<file path="src/rtl/abcd_pkg.sv">
// Shared types and defaults for the a/b/c/d responder.
package abcd_pkg;

  localparam int unsigned DATA_W_DEF   = 8;
  localparam int unsigned DATA_MAX_DEF = 200;

  typedef enum logic [1:0] {
    EN_BOTH = 2'd0,
    EN_1    = 2'd1,
    EN_2    = 2'd2
  } en_state_t;

  // Rotation order EN_BOTH -> EN_1 -> EN_2 -> EN_BOTH; stray codes recover to EN_BOTH.
  function automatic en_state_t en_next(en_state_t s);
    case (s)
      EN_BOTH: en_next = EN_1;
      EN_1:    en_next = EN_2;
      default: en_next = EN_BOTH;
    endcase
  endfunction

  // Returns {enable_1, enable_2}; every code, including the unused one, keeps a lane on.
  function automatic logic [1:0] en_decode(en_state_t s);
    case (s)
      EN_1:    en_decode = 2'b10;
      EN_2:    en_decode = 2'b01;
      default: en_decode = 2'b11;
    endcase
  endfunction

endpackage

</file>
<file path="src/rtl/sat_accum.sv">
// Saturating accumulator: clear wins over accumulate, result clamps at DATA_MAX.
module sat_accum
  import abcd_pkg::*;
#(
  parameter int unsigned DATA_W   = DATA_W_DEF,
  parameter int unsigned DATA_MAX = DATA_MAX_DEF
) (
  input  logic              clk,
  input  logic              reset,
  input  logic              clr,
  input  logic              valid,
  input  logic [DATA_W-1:0] din,
  output logic [DATA_W-1:0] dout
);

  localparam logic [DATA_W:0]   MAX_EXT = (DATA_W + 1)'(DATA_MAX);
  localparam logic [DATA_W-1:0] MAX_VAL = DATA_W'(DATA_MAX);

  logic [DATA_W-1:0] acc_q, acc_d;
  logic [DATA_W:0]   sum;

  // One extra bit of headroom so the carry out of the add is visible to the clamp.
  always_comb begin
    sum   = {1'b0, acc_q} + {1'b0, din};
    acc_d = acc_q;
    if (clr) begin
      acc_d = '0;
    end else if (valid) begin
      acc_d = (sum > MAX_EXT) ? MAX_VAL : sum[DATA_W-1:0];
    end
  end

  always_ff @(posedge clk) begin
    if (reset) begin
      acc_q <= '0;
    end else begin
      acc_q <= acc_d;
    end
  end

  assign dout = acc_q;

endmodule

</file>
<file path="src/rtl/abcd_responder.sv">
// Responder side of the a/b/c/d handshake: enable rotation, c/d generation,
// saturating data word and a sticky flag for initiator a&&c -> ##2 b violations.
module abcd_responder
  import abcd_pkg::*;
#(
  parameter int unsigned DATA_W   = DATA_W_DEF,
  parameter int unsigned DATA_MAX = DATA_MAX_DEF
) (
  input  logic              clk,
  input  logic              reset,
  input  logic              a,
  input  logic              b,
  input  logic              req_swap,
  input  logic [DATA_W-1:0] data_in,
  input  logic              data_valid,
  input  logic              data_clr,
  output logic              c,
  output logic              d,
  output logic              enable_1,
  output logic              enable_2,
  output logic [DATA_W-1:0] data,
  output logic              proto_err
);

  en_state_t state_q, state_d;
  logic      en1_q, en1_d;
  logic      en2_q, en2_d;

  logic a_prev_q, a_prev_d;
  logic c_q, c_d;
  logic d_q, d_d;
  logic sus_q, sus_d;
  logic seq1_q, seq1_d;
  logic seq2_q, seq2_d;
  logic pe1_q, pe1_d;
  logic pe2_q, pe2_d;
  logic err_q, err_d;

  // Enables are decoded from the next state so they land in the same cycle as the state.
  always_comb begin
    state_d = state_q;
    if (req_swap) begin
      state_d = en_next(state_q);
    end
    {en1_d, en2_d} = en_decode(state_d);
  end

  // c/d pipelines and the violation checker; sustain and sequence terms run independently.
  always_comb begin
    a_prev_d = a;
    c_d      = (a & ~b) | (a_prev_q & b);
    sus_d    = b & c_q & d_q;
    seq1_d   = a;
    seq2_d   = seq1_q & c_q;
    d_d      = sus_q | (seq2_q & b);
    pe1_d    = a & c_q;
    pe2_d    = pe1_q;
    err_d    = err_q | (pe2_q & ~b);
  end

  always_ff @(posedge clk) begin
    if (reset) begin
      state_q  <= EN_BOTH;
      en1_q    <= 1'b1;
      en2_q    <= 1'b1;
      a_prev_q <= 1'b0;
      c_q      <= 1'b0;
      d_q      <= 1'b0;
      sus_q    <= 1'b0;
      seq1_q   <= 1'b0;
      seq2_q   <= 1'b0;
      pe1_q    <= 1'b0;
      pe2_q    <= 1'b0;
      err_q    <= 1'b0;
    end else begin
      state_q  <= state_d;
      en1_q    <= en1_d;
      en2_q    <= en2_d;
      a_prev_q <= a_prev_d;
      c_q      <= c_d;
      d_q      <= d_d;
      sus_q    <= sus_d;
      seq1_q   <= seq1_d;
      seq2_q   <= seq2_d;
      pe1_q    <= pe1_d;
      pe2_q    <= pe2_d;
      err_q    <= err_d;
    end
  end

  sat_accum #(
    .DATA_W   (DATA_W),
    .DATA_MAX (DATA_MAX)
  ) u_sat_accum (
    .clk   (clk),
    .reset (reset),
    .clr   (data_clr),
    .valid (data_valid),
    .din   (data_in),
    .dout  (data)
  );

  assign c         = c_q;
  assign d         = d_q;
  assign enable_1  = en1_q;
  assign enable_2  = en2_q;
  assign proto_err = err_q;

endmodule
</file>
<file path="config.mk">
export PLATFORM = asap7
export DESIGN_NAME = abcd_responder
export DESIGN_NICKNAME = d
export VERILOG_FILES = /design/src/rtl/abcd_pkg.sv /design/src/rtl/sat_accum.sv /design/src/rtl/abcd_responder.sv
export SDC_FILE = /design/constraint.sdc
export NUM_CORES = 1
export LEC_CHECK = 0
export ABC_CLOCK_PERIOD_IN_PS = 430
export CORE_MARGIN = 1.2
export CORE_UTILIZATION = 60
export CORNER = TC
export DETAILED_ROUTE_END_ITERATION = 6
export DONT_BUFFER_PORTS = 1
export PLACE_DENSITY = 0.82
export SLEW_MARGIN = 15
export SYNTH_ARGS = -nofsm -noshare
export SYNTH_HDL_FRONTEND = slang
export SYNTH_SLANG_ARGS = --single-unit
</file>
<file path="constraint.sdc">
# times in ps, capacitances in fF
create_clock -name clk -period 430 [get_ports clk]
set_clock_uncertainty 20 [all_clocks]
set_input_delay 86 -clock clk [delete_from_list [all_inputs] [get_ports clk]]
set_output_delay 86 -clock clk [all_outputs]
set_load 2 [all_outputs]
</file>
==> results.md, run 1 <==
Status:
- The flow ran to the end, and the final reports show no timing, DRC or antenna violations.

Die:
- The die is 8.22 um wide.
- The number of core rows is 21.
- In this run the count of I/O pins placed on the die edge is 28.
- The placeable core region is 32.8 sq um.
- For this configuration, the core starts out at a cell density of 62.1%.
- The area enclosed by the die boundary is 67.6 sq um.
- The die outline height is 8.22 um.

STA:
- The sum of negative setup slack is 0 ps.
- For the pin with the worst max-slew slack, the measured transition is 83.1 ps.
- The number of max-slew violations in the final report is 0.
- In this run the tightest slew margin relative to its limit is 74.0%.
- The maximum clock frequency is 2.49 GHz.
- Setup repair after global routing left no endpoint under its margin.
- The count of final hold-check violations came to 0.
- Dividing the final minimum period by the clock period gives 93.5%.
- The final count of negative-setup-slack endpoints is 0.
- The clock period minus worst slack is 402 ps.

Yosys:
- The sequential cell area fraction in the yosys report is 28.7%.
- In this run, synthesis produced a sequential element count of 20.
- Summed over its instances, the top area cell type makes up 28.7% of the synthesized netlist area.
- In the synthesized netlist the async set-or-reset flop fraction comes to 0%.
- The number of nets in the synthesized netlist is 181.
- The synthesized netlist contains 36 unique library cells.
- After synthesis, the most frequently instantiated cells are INVx1, DFFHQNx1, NAND2x1, OA21x2, AND2x2.
- Summed over all instances, the cell type with the most area after synthesis is DFFHQNx1.
- The most used flip-flop cell after synthesis is DFFHQNx1.
- After technology mapping, the gate count stands at 165.
- Ranked by total cell area, the synthesized netlist is headed by DFFHQNx1, OA21x2, INVx1.
- By instance count, the leading cell after synthesis is INVx1.
- For this run, the number of Yosys warnings is 1.
- A synthesized cell averages 0.123 sq um.
- The cell area after technology mapping is 20.4 sq um.

Final layout:
- The number of flip-flops under the largest register name is 8.
- The total inserted antenna cells is 0.
- The growth of design area from synthesis to finish is 6.16%.
- The non-filler instance count after layout is 208.
- In the final layout, the share of cells above drive strength 1 is 34.3%.
- The final layout contains 183 nets.

CTS:
- The number of CTS-inserted buffers is 3.
- The clock reaches the later pin of the worst-skew pair after 46 ps.
- After clock tree synthesis, the clock-pin slew on the worst setup and hold paths is 33 ps.
- The count of H-tree levels built during CTS is 1.
- CTS saw 20 sinks.
- The root buffer cell chosen for the clock tree is BUFx2.
- TritonCTS built the clock tree.
- The cts-stage hold buffer count is 0.
- The post-CTS resize count is 0.
- In this run the post-CTS setup repair buffer count came out at 0.
- The number of buffers on the longest clock path is 2.

GRT:
- The M3 track demand over resource is 13.8%.
- The pin count of the biggest net entering global routing is 12.
- The M4 layer usage reported by global route is 3.11%.
- The wire length of the first global-routing pass is 575 um.
- The total congestion overflow after global routing is 0.
- The most utilized layer in the global route result is M3.
- The via count of the first global-routing pass is 1343.
- The total routing resource utilization after global routing is 6.46%.
- The M2 routing resource usage after global routing is 12.4%.

Pwr:
- The standby leakage power is 0.0173 uW.
- The peak supply drop is 0.00485 V.
- Dividing total power by cell area gives a power density of 5610 nW/um^2.

Worst setup path:
- The worst setup path is captured at a flop.
- Together, buffers and inverters on the worst path number 1.
- The data arrival time of the critical path is 420 ps.
- In this run the worst path has a maximum fanout of 6.
- For this run, the slowest stage of the critical path takes 72 ps.
- Traced cell by cell, the critical path runs through INVx2 -> NAND2x1 -> FAx1 -> AND2x2 -> AO221x1 -> AO21x2 -> AO32x1 -> OR5x1 -> AO32x1 -> NAND2x2.
- Counting stages on the worst path, the most repeated cell is AO32x1.
- The setup path with the least slack is of type reg2reg.
- The slowest stage cell on the critical path is DFFHQNx1.
- STA classifies the critical path startpoint as a flop.
- Broken down by cell family, the worst path's largest delay share belongs to compound AO/OA/AOI/OAI gates.
- The required time of the critical path is 447 ps.

Drt:
- The total wirelength of the detailed-routed design is 350 um.
- The first routing iteration left 15 violations.
- Dividing the detail-routed wire length by the instance count gives 1.68 um.
- Before antenna repair, the detailed router went through 2 iterations.
- Across all layers, the routed design uses 1408 vias.
- The count of nets left with antenna violations after detail routing is 0.
- The number of DRC violations after detailed routing is 0.
- The via density per instance is 6.77.

Placement:
- After detailed placement, the design holds a cell count of 204.
- The half-perimeter wire length of the detailed placement result is 295 um.
- Port buffering added 0 buffers.
- The final weighted congestion in routability-driven placement is 0.475.

Hold path:
- The min-delay analysis places its worst path in the category in2reg.

Job:
- The max-capacitance violation count is 0.
cells in the final DEF (no fill, tap or decap), types with 6 or more instances in the layout:
cell type  synthesis  layout
INVx1             23      23
DFFHQNx1          20      20
NAND2x1           11      11
OA21x2            10      10
AND2x2             8       8
OR3x1              7       7
NOR2x1             7       7
XNOR2x2            6       6
AND3x1             6       6
stage by stage:
stage          hold slack [ps]  power (uW)  setup WS, ps  area [sq um]  util (%)
5_1_grt                   5.07         125          14.3          21.6      66.0
4_1_cts                   6.43         122          28.4          21.6      66.0
3_3_place_gp              28.0        95.0          30.2          21.3      64.9
3_5_place_dp              28.7        95.7          24.0          21.3      64.9
6_report                  8.82         121          27.8          21.6      66.0
2_1_floorplan             28.8        94.0          22.2          20.4         -
cell type report:
cell class	instances	area (sq um)
sequential	20	5.83
multi-input combinational	112	12.7
tap	42	1.22
fill	201	11.2
clock buffer	4	0.335
inverter	28	1.34
timing repair buffer	2	0.175
worst reg2reg max path: cells and delay by family, from the launching register on:
| kind | cells | stage delay (ps) |
|---|---|---|
| adder cells (fa/ha/maj) | 1 | 28 |
| buffers and inverters | 1 | 14 |
| flip-flops | 1 | 72 |
| AO/OA/AOI/OAI | 4 | 146 |
| AND/OR/NAND/NOR | 4 | 113 |
cells by family (layout without fill, tap and decap cells):
group	count (synthesis)	count (layout)	share of synthesized area, %
buffers and inverters	33	34	8.95
AO/OA/AOI/OAI	41	41	24.5
XOR/XNOR	13	13	10.4
adder cells (fa/ha/maj)	1	1	1.00
flip-flops	20	20	28.7
AND/OR/NAND/NOR	57	57	26.5
worst paths after layout:
check / startpoint / to / slack, ps / cells past startpoint
hold reg to reg: pe1_q / pe2_q / 27 / 1
setup / recovery: u_sat_accum.dout[0] / u_sat_accum.dout[2] / 28 / 10
setup reg to reg: u_sat_accum.dout[0] / u_sat_accum.dout[2] / 28 / 10
hold / removal: reset / pe2_q / 9 / 1
layer usage:
metal | wire length [um] | vias up
M1 | - | 558
M2 | 122 | 754
M3 | 173 | 71
M4 | 32 | 25
M5 | 22 | 0
M6 | 0 | 0
M7 | 0 | -
power by group:
| group | internal [uW] | switching (uW) | total [uW] |
|---|---|---|---|
| Combinational | 16.7 | 16.0 | 32.7 |
| Clock | 11.5 | 16.3 | 27.7 |
| Sequential | 57.8 | 2.93 | 60.7 |
| Total | 85.9 | 35.2 | 121 |
No activity file was read; power rests on OpenSTA's default activity.
==> run 2: changes to the inputs <==
Settings changed: ABC_CLOCK_PERIOD_IN_PS 430 to 350, CELL_PAD_IN_SITES_DETAIL_PLACEMENT from default to 0, CELL_PAD_IN_SITES_GLOBAL_PLACEMENT from default to 1, CORE_UTILIZATION 60 to 44, PLACE_DENSITY 0.82 to 0.81.
Clock period 430 ps to 350 ps, I/O delays scaled along.
==> run 2 against run 1 <==
  * The flow now finishes with violations (negative setup slack)
  * Design area rose by 11%
  * Via count grew 7.0%
  * Total power grew 29%
  * Register-to-register slack lost 56 ps
  * Critical path type unchanged
  * Highest routed layer unchanged
==> results.md, run 2 (synthesis results as in run 1) <==
CTS:
- The count of H-tree levels built during CTS is 1 (unchanged).
- The register clock-pin slew on the reported worst setup and hold paths was 40 ps (+8 ps).
- The buffer cell driving the clock tree root is BUFx2.
- The CTS tree is done.
- The number of clock sinks is 20 (unchanged).
- The number of CTS-inserted buffers is 3 (unchanged).
- The later-pin clock latency in the skew report is 49 ps (+3 ps).
- The number of buffers on the longest clock path came to 2 (unchanged).

Hold path:
- The number of cells on the worst hold path is 2 (+1).
- The class of the tightest hold or removal check is in2reg.
- The path with the worst hold slack has its endpoint at u_sat_accum.dout[2].
- The worst hold path begins at data_valid.

STA:
- The maximum clock frequency was 2.65 GHz (+6.4%).
- The period utilization came to 108% (+14 points).
- Setup repair after global routing could not meet its margin everywhere.
- The number of max-slew violations in the final report was 0 (unchanged).
- The worst-case setup margin in the final layout came to -28.0 ps (-55.8 ps).
- The count of final hold-check violations is 0 (unchanged).
- The worst slew margin relative to its limit was 78.3% (+4.3 points).
- The final count of negative-setup-slack endpoints is 6 (+6).
- The clock period minus worst slack is 378 ps (-24.2 ps).
- The pin slew with the least headroom to its limit came to 69.5 ps (-13.6 ps).

Final layout:
- The most common library cell in the layout ignoring fill and taps is INVx1.
- The number of flip-flops under the largest register name is 8 (unchanged).
- The total inserted antenna cells was 0 (unchanged).
- In the layout the commonest cells are INVx1, DFFHQNx1, BUFx3, NAND2x1, OA21x2.
- The count of nets after finishing is 203 (+11%).
- The growth of design area from synthesis to finish is 17.3%.
- The non-filler instance count after layout came to 234 (+13%).
- The fraction of final layout cells with drive strength greater than 1 is 43.0% (+8.7 points).

Worst setup path:
- The slowest stage of the critical path belongs to the cell DFFHQNx1.
- The highest net fanout along the worst path was 6 (unchanged).
- The most numerous cell type found on the critical path is AO32x1.
- The largest incremental delay on the critical path is 65 ps (-7 ps).
- Grouping stages by cell kind, the critical path spends the most delay in compound AO/OA/AOI/OAI gates.
- The buffering stage count on the worst path with inverters included is 1 (unchanged).
- The reg-to-reg setup timing slack came to -28 ps (-56 ps).
- The critical path start-end classification is reg2reg.
- The worst setup path is launched from a flop.
- Walking the worst path, the cells encountered are INVx2 -> NAND2x1 -> FAx1 -> AND2x2 -> AO221x1 -> AO21x2 -> AO32x1 -> OR5x1 -> AO32x1 -> NAND2x2.
- The kind of end point of the critical path is a flop.
- The logic depth of the worst register-to-register path was 10 (unchanged).
- The data arrival time of the critical path is 400 ps (-20 ps).
- The startpoint identified for the worst register-to-register timing path is u_sat_accum.dout[0].
- The capture instance of the worst register-to-register path is u_sat_accum.dout[2].
- The required time of the critical path came to 372 ps (-75 ps).

Placement:
- The half-perimeter wire length of the detailed placement result is 319 um (+8.2%).
- The number of port buffers came to 0 (unchanged).
- The total placed cells including tap cells is 223 (+9.3%).
- The pre-CTS setup slack is -39.4 ps (-63.4 ps).
- The final weighted congestion in routability-driven placement is 0.540 (+14%).

GRT:
- The pin count of the biggest net entering global routing is 13 (+1).
- The total congestion overflow after global routing came to 0 (unchanged).
- The wire length of the first global-routing pass came to 649 um (+13%).
- The total routing resource utilization after global routing is 5.84% (-0.62 points).
- The via count of the first global-routing pass is 1439 (+7.1%).

Die:
- The effective utilization at floorplan is 46.5% (-16 points).
- The die outline height is 9.20 um (+12%).
- The horizontal die dimension is 9.20 um (+12%).
- The placeable core region is 43.7 sq um (+34%).
- The number of ports placed on the die boundary was 28 (unchanged).
- The area enclosed by the die boundary was 84.7 sq um (+25%).
- The number of core rows is 24 (+14%).

Pwr:
- The standby leakage power is 0.0210 uW (+21%).
- The sequential fraction of design power came to 47.3% (-2.8 points).
- The clock network fraction of design power is 21.8% (-1.1 points).
- The logic gate share of total power is 30.9% (+3.9 points).
- The total chip power came to 156 uW (+29%).
- The fraction of power spent switching nets came to 31.8% (+2.7 points).
- The design internal power is 107 uW (+24%).
- The cell area power density was 6550 nW/um^2 (+17%).
- The peak supply drop is 0.00145 V (-70%).
- The switching component of the power is 49.7 uW (+41%).

Drt:
- The number of iterations in the first detailed-routing pass is 2 (unchanged).
- The M4 layer wire length in the routed design is 37 um (+16%).
- The number of DRC violations after detailed routing was 0 (unchanged).
- The DRC marker count from the first detailed-route iteration is 33 (+18).
- The total wirelength of the detailed-routed design is 399 um (+14%).
- The routed length on M2 is 145 um (+19%).
- The M3 layer wire length in the routed design was 193 um (+12%).
- The count of nets left with antenna violations after detail routing is 0 (unchanged).
- The via density per instance is 6.44 (-4.9%).
- The detailed-route wire length per cell is 1.71 um (+1.3%).
- The total vias in the final route is 1507 (+7.0%).

Status:
- The run finished, with violations left.
- The final reports fail on negative setup slack.

Job:
- The max-capacitance violation count was 0 (unchanged).
-- run 2: metal layers --
| metal | vias up | part of all wire [%] | global-route usage [%] |
|---|---|---|---|
| M1 | 597 | - | - |
| M2 | 804 | 36 | 11.8 |
| M3 | 83 | 48 | 12.1 |
| M4 | 23 | 9.3 | 2.08 |
| M5 | 0 | 5.8 | 2.21 |
| M6 | 0 | 0 | 0 |
| M7 | - | 0 | 0 |
-- run 2: stage by stage --
step / hold WS (ps) / TNS, ps / cell area (sq um) / util, %
6_report: 0.906 / -140 / 23.9 / 54.6
5_1_grt: 0.779 / -203 / 23.9 / 54.6
4_1_cts: 0.843 / -136 / 23.8 / 54.4
3_5_place_dp: 28.8 / -176 / 22.9 / 52.3
3_3_place_gp: 27.8 / -149 / 22.9 / 52.3
2_1_floorplan: 28.8 / -196 / 20.5 / -
-- run 2: worst register-to-register path, stage delays in order (launching register included) --
cell and delay (ps):
DFFHQNx1 65, INVx2 12, NAND2x1 15, FAx1 25
AND2x2 28, AO221x1 33, AO21x2 28, AO32x1 43
OR5x1 51, AO32x1 36, NAND2x2 14
-- run 2: cell type report --
cell class                      instances  area, sq um
Clock buffer                            3        0.219
Clock inverter                          1       0.0729
Inverter                               28         1.34
Tap cell                               48         1.40
Sequential cell                        20         5.83
Fill cell                             239         19.9
Multi-Input combinational cell        112         13.0
Timing Repair Buffer                   22         2.00
-- run 2: power by group through the flow --
| stage | combinational [uW] | clock (uW) | sequential [uW] |
|---|---|---|---|
| floorplan | 39.0 | 0 | 77.1 |
| global placement | 44.9 | 0 | 77.0 |
| detailed placement | 45.2 | 0 | 77.1 |
| CTS | 47.5 | 34.3 | 74.0 |
| global route | 50.6 | 36.1 | 74.2 |
| finish | 48.3 | 34.1 | 74.0 |
-- run 2: what timing repair did --
item,4_1_cts,5_1_grt
endpoints found under the hold margin,7,0
setup endpoints to repair,6,8
cloned,0,0
hold buffers,3,0
gates resized for setup,1,1
setup buffers,3,1
pin swaps,9,4
-- run 2: how the worst max path moves through the flow --
stage / from / end / slack [ps] / cells after the start
2_1_floorplan: u_sat_accum.dout[0] / u_sat_accum.dout[0] / -56 / 11
3_3_place_gp: data_in[0] / u_sat_accum.dout[0] / -33 / 9
3_5_place_dp: data_in[0] / u_sat_accum.dout[0] / -39 / 9
4_1_cts: u_sat_accum.dout[0] / u_sat_accum.dout[0] / -32 / 10
5_1_grt: u_sat_accum.dout[0] / u_sat_accum.dout[0] / -39 / 10
6_report: u_sat_accum.dout[0] / u_sat_accum.dout[2] / -28 / 10
==> run 3: changes to the inputs <==
Settings changed: CORE_UTILIZATION 44 to 43, PLACE_DENSITY 0.81 to 0.8, SYNTH_HIERARCHICAL from default to 1, SYNTH_MINIMUM_KEEP_SIZE from default to 0.
==> run 3 against run 2 <==
  * The flow still finishes with violations (negative setup slack)
  * Combinational power is 10% lower
  * Total power shrank 4.9%
  * Critical endpoint is now u_sat_accum/dout[4]
  * Core utilization down 3.0 points
==> results.md, run 3 <==
Status:
- The flow ran to the end, but the final reports show violations.
- The checks that failed: negative setup slack.

Yosys:
- The area share of and/or/nand/nor cells after synthesis is 21.9% (-4.6 points).
- The xor/xnor share of the synthesized area is 12.7% (+2.3 points).
- By area the synthesized netlist is led by DFFHQNx1, OA21x2, XOR2x2.
- The gate count after technology mapping is 152 (-7.9%).
- The share of synthesized registers carrying an async set or reset was 0% (unchanged).
- By area, the combinational part of the netlist is dominated by simple AND/OR/NAND/NOR gates.
- The sequential cell area fraction in the yosys report is 30.7% (+2.1 points).
- The number of warnings printed during yosys synthesis is 33 (+32).
- The mean post-synth cell area was 0.125 sq um (+1.2%).
- The number of different library cells in the post-synthesis netlist is 30 (-17%).
- The compound-gate portion of the synthesized area is 19.6% (-4.9 points).
- The number of register bits inferred by synthesis is 20 (unchanged).
- The number of nets in the synthesized netlist is 168 (-7.2%).
- The commonest cells after synthesis are INVx1, DFFHQNx1, OA21x2, NOR2x1, OR3x1.
- The area share of fa/ha/maj cells after synthesis is 6.69% (+5.7 points).
- The cell area after technology mapping is 19.0 sq um (-6.8%).
- The fraction of synthesized cell area taken by the top area cell type is 30.7% (+2.1 points).
- Of all cell types, the one taking the most synthesized area is DFFHQNx1.
- The most common cell in the synthesized netlist is INVx1.
- The top flip-flop cell by instance count after synthesis is DFFHQNx1.

STA:
- Setup repair after global routing could not meet its margin everywhere.
- The worst-case setup margin in the final layout is -15.6 ps (+12.3 ps).
- The final count of negative-setup-slack endpoints is 6 (unchanged).
- The clock period minus worst slack was 366 ps (-12.3 ps).
- The number of max-slew violations in the final report is 0 (unchanged).
- The count of final hold-check violations is 0 (unchanged).
- The period utilization is 104% (-3.5 points).
- The pin slew with the least headroom to its limit was 58.4 ps (-11.1 ps).
- The worst slew margin relative to its limit came to 81.8% (+3.5 points).
- The maximum clock frequency is 2.73 GHz (+3.4%).
- The sum of negative setup slack is -65.5 ps (+74.1 ps).

Final layout:
- The total inserted antenna cells is 0 (unchanged).
- In the layout the commonest cells are INVx1, DFFHQNx1, BUFx3, OA21x2, NOR2x1.
- The number of flip-flops under the largest register name is 8 (unchanged).
- Compared with the post-synthesis result, the final layout area differs by 16.2%.
- The fraction of final layout cells with drive strength greater than 1 is 48.6% (+5.5 points).
- The most common library cell in the layout ignoring fill and taps is INVx1.
- The count of nets after finishing is 190 (-6.4%).

GRT:
- The wire length of the first global-routing pass was 562 um (-13%).
- The total routing resource utilization after global routing is 5.39% (-0.44 points).
- The via count of the first global-routing pass is 1328 (-7.7%).
- The total congestion overflow after global routing is 0 (unchanged).
- The pin count of the biggest net entering global routing is 13 (unchanged).

Drt:
- The count of nets left with antenna violations after detail routing is 0 (unchanged).
- The total vias in the final route is 1299 (-14%).
- The routed length on M2 is 123 um (-15%).
- The detailed-route wire length per cell is 1.55 um (-9.2%).
- The DRC marker count from the first detailed-route iteration came to 28 (-15%).
- The via density per instance was 5.88 (-8.7%).
- The number of DRC violations after detailed routing is 0 (unchanged).
- The total wirelength of the detailed-routed design was 342 um (-14%).
- The M4 layer wire length in the routed design was 34 um (-8.1%).
- The number of iterations in the first detailed-routing pass came to 3 (+1).
- The M3 layer wire length in the routed design is 164 um (-15%).

Job:
- The max-capacitance violation count is 0 (unchanged).

Placement:
- The final weighted congestion in routability-driven placement was 0.540 (about the same).
- The number of port buffers came to 0 (unchanged).
- The half-perimeter wire length of the detailed placement result was 283 um (-12%).

CTS:
- The count of H-tree levels built during CTS is 1 (unchanged).
- The buffer cell driving the clock tree root is BUFx2.
- The post-CTS resize count is 0 (-1).
- The number of clock sinks was 20 (unchanged).
- The register clock-pin slew on the reported worst setup and hold paths is 37 ps (-3 ps).
- The number of buffers on the longest clock path is 2 (unchanged).
- The CTS tree is done.
- The later-pin clock latency in the skew report came to 48 ps (-2 ps).
- The number of CTS-inserted buffers is 3 (unchanged).

Die:
- The placeable core region was 42.7 sq um (-2.4%).
- The number of ports placed on the die boundary is 28 (unchanged).
- The area enclosed by the die boundary is 81.7 sq um (-3.4%).
- The horizontal die dimension came to 9.04 um (-1.7%).
- The effective utilization at floorplan is 44.4% (-2.1 points).
- The die outline height is 9.04 um (-1.7%).
- The number of core rows is 24 (unchanged).

Pwr:
- The cell area power density is 6750 nW/um^2 (+3.0%).
- The total chip power is 149 uW (-4.9%).
- The peak supply drop came to 0.00141 V (-2.4%).
- The standby leakage power was 0.0196 uW (-6.7%).

Worst setup path:
- The signal on the critical path passes through INVx2 -> NAND2x1 -> FAx1 -> XOR2x2 -> XNOR2x2 -> OR3x1 -> AO21x1 -> OA211x2 -> AO221x1 -> NAND2x2.
- The data arrival time of the critical path is 384 ps (-15 ps).
- The required time of the critical path is 369 ps (-3 ps).
- The buffering stage count on the worst path with inverters included is 1 (unchanged).
- Among cell families on the critical path, the largest total delay comes from compound AO/OA/AOI/OAI gates.
- The worst setup path is captured at a flop.
- The critical path is of the reg2reg type.
- The slowest stage cell on the critical path is DFFHQNx1.
- The highest net fanout along the worst path came to 5 (-1).
- The largest incremental delay on the critical path is 64 ps (about the same).
- The worst setup path is launched from a flop.

Hold path:
- The tightest min-delay check is of the in2reg type.
==> run 3: layout make-up <==
cell class / count / area [sq um]
repair buffers: 19 / 1.60
fillers: 222 / 20.6
clock buffers: 3 / 0.219
well taps: 48 / 1.40
clock inverters: 1 / 0.0729
flip-flops and latches: 20 / 5.83
multi-input cells: 101 / 11.5
inverters: 29 / 1.37
==> run 3: worst paths after layout <==
kind / start / end / slack (ps) / cells after the start
setup / recovery: u_sat_accum/dout[0] / u_sat_accum/dout[4] / -16 / 10
hold / removal: reset / sus_q / 5 / 2
setup reg to reg: u_sat_accum/dout[0] / u_sat_accum/dout[4] / -16 / 10
hold reg to reg: pe1_q / pe2_q / 26 / 1
==> run 3: kinds of logic after synthesis <==
group           count (synthesis)
compound gates                 32
xor+xnor                       15
fa+ha+maj                       9
buf+inv                        31
flops                          20
simple gates                   45
==> run 3: repair_timing <==
item                                    CTS  global route
setup buffers                             2             1
hold buffers                              4             0
endpoints found under the setup margin    6             7
pin swaps                                 1             2
hold endpoints to repair                  8             0
==> run 3: per-stage QoR <==
stage	setup slack [ps]	util [%]	cell area, sq um	hold WS, ps	cells
final	-15.6	51.6	22.0	5.07	221
after floorplan	-30.6	-	19.0	28.5	152
after detailed placement	-20.9	49.7	21.2	29.8	210
after CTS	-16.5	51.4	22.0	3.50	220
after global placement	-20.2	49.7	21.2	29.4	210
after global routing	-28.6	51.6	22.0	2.75	221
==> run 3: per-layer routing <==
metal | global-route usage (%) | up-vias | share of wire [%]
M1 | - | 534 | -
M2 | 10.3 | 673 | 36
M3 | 11.3 | 74 | 48
M4 | 2.38 | 18 | 9.9
M5 | 2.21 | 0 | 5.8
M6 | 0 | 0 | 0
M7 | 0 | - | 0
==> run 3: where the power goes <==
| part | internal, uW | leakage [uW] | switching [uW] |
|---|---|---|---|
| combinational | 24.2 | 0.0149 | 19.2 |
| clock | 10.1 | 0.000281 | 22.1 |
| sequential | 70.7 | 0.00443 | 2.44 |
| total | 105 | 0.0196 | 43.7 |
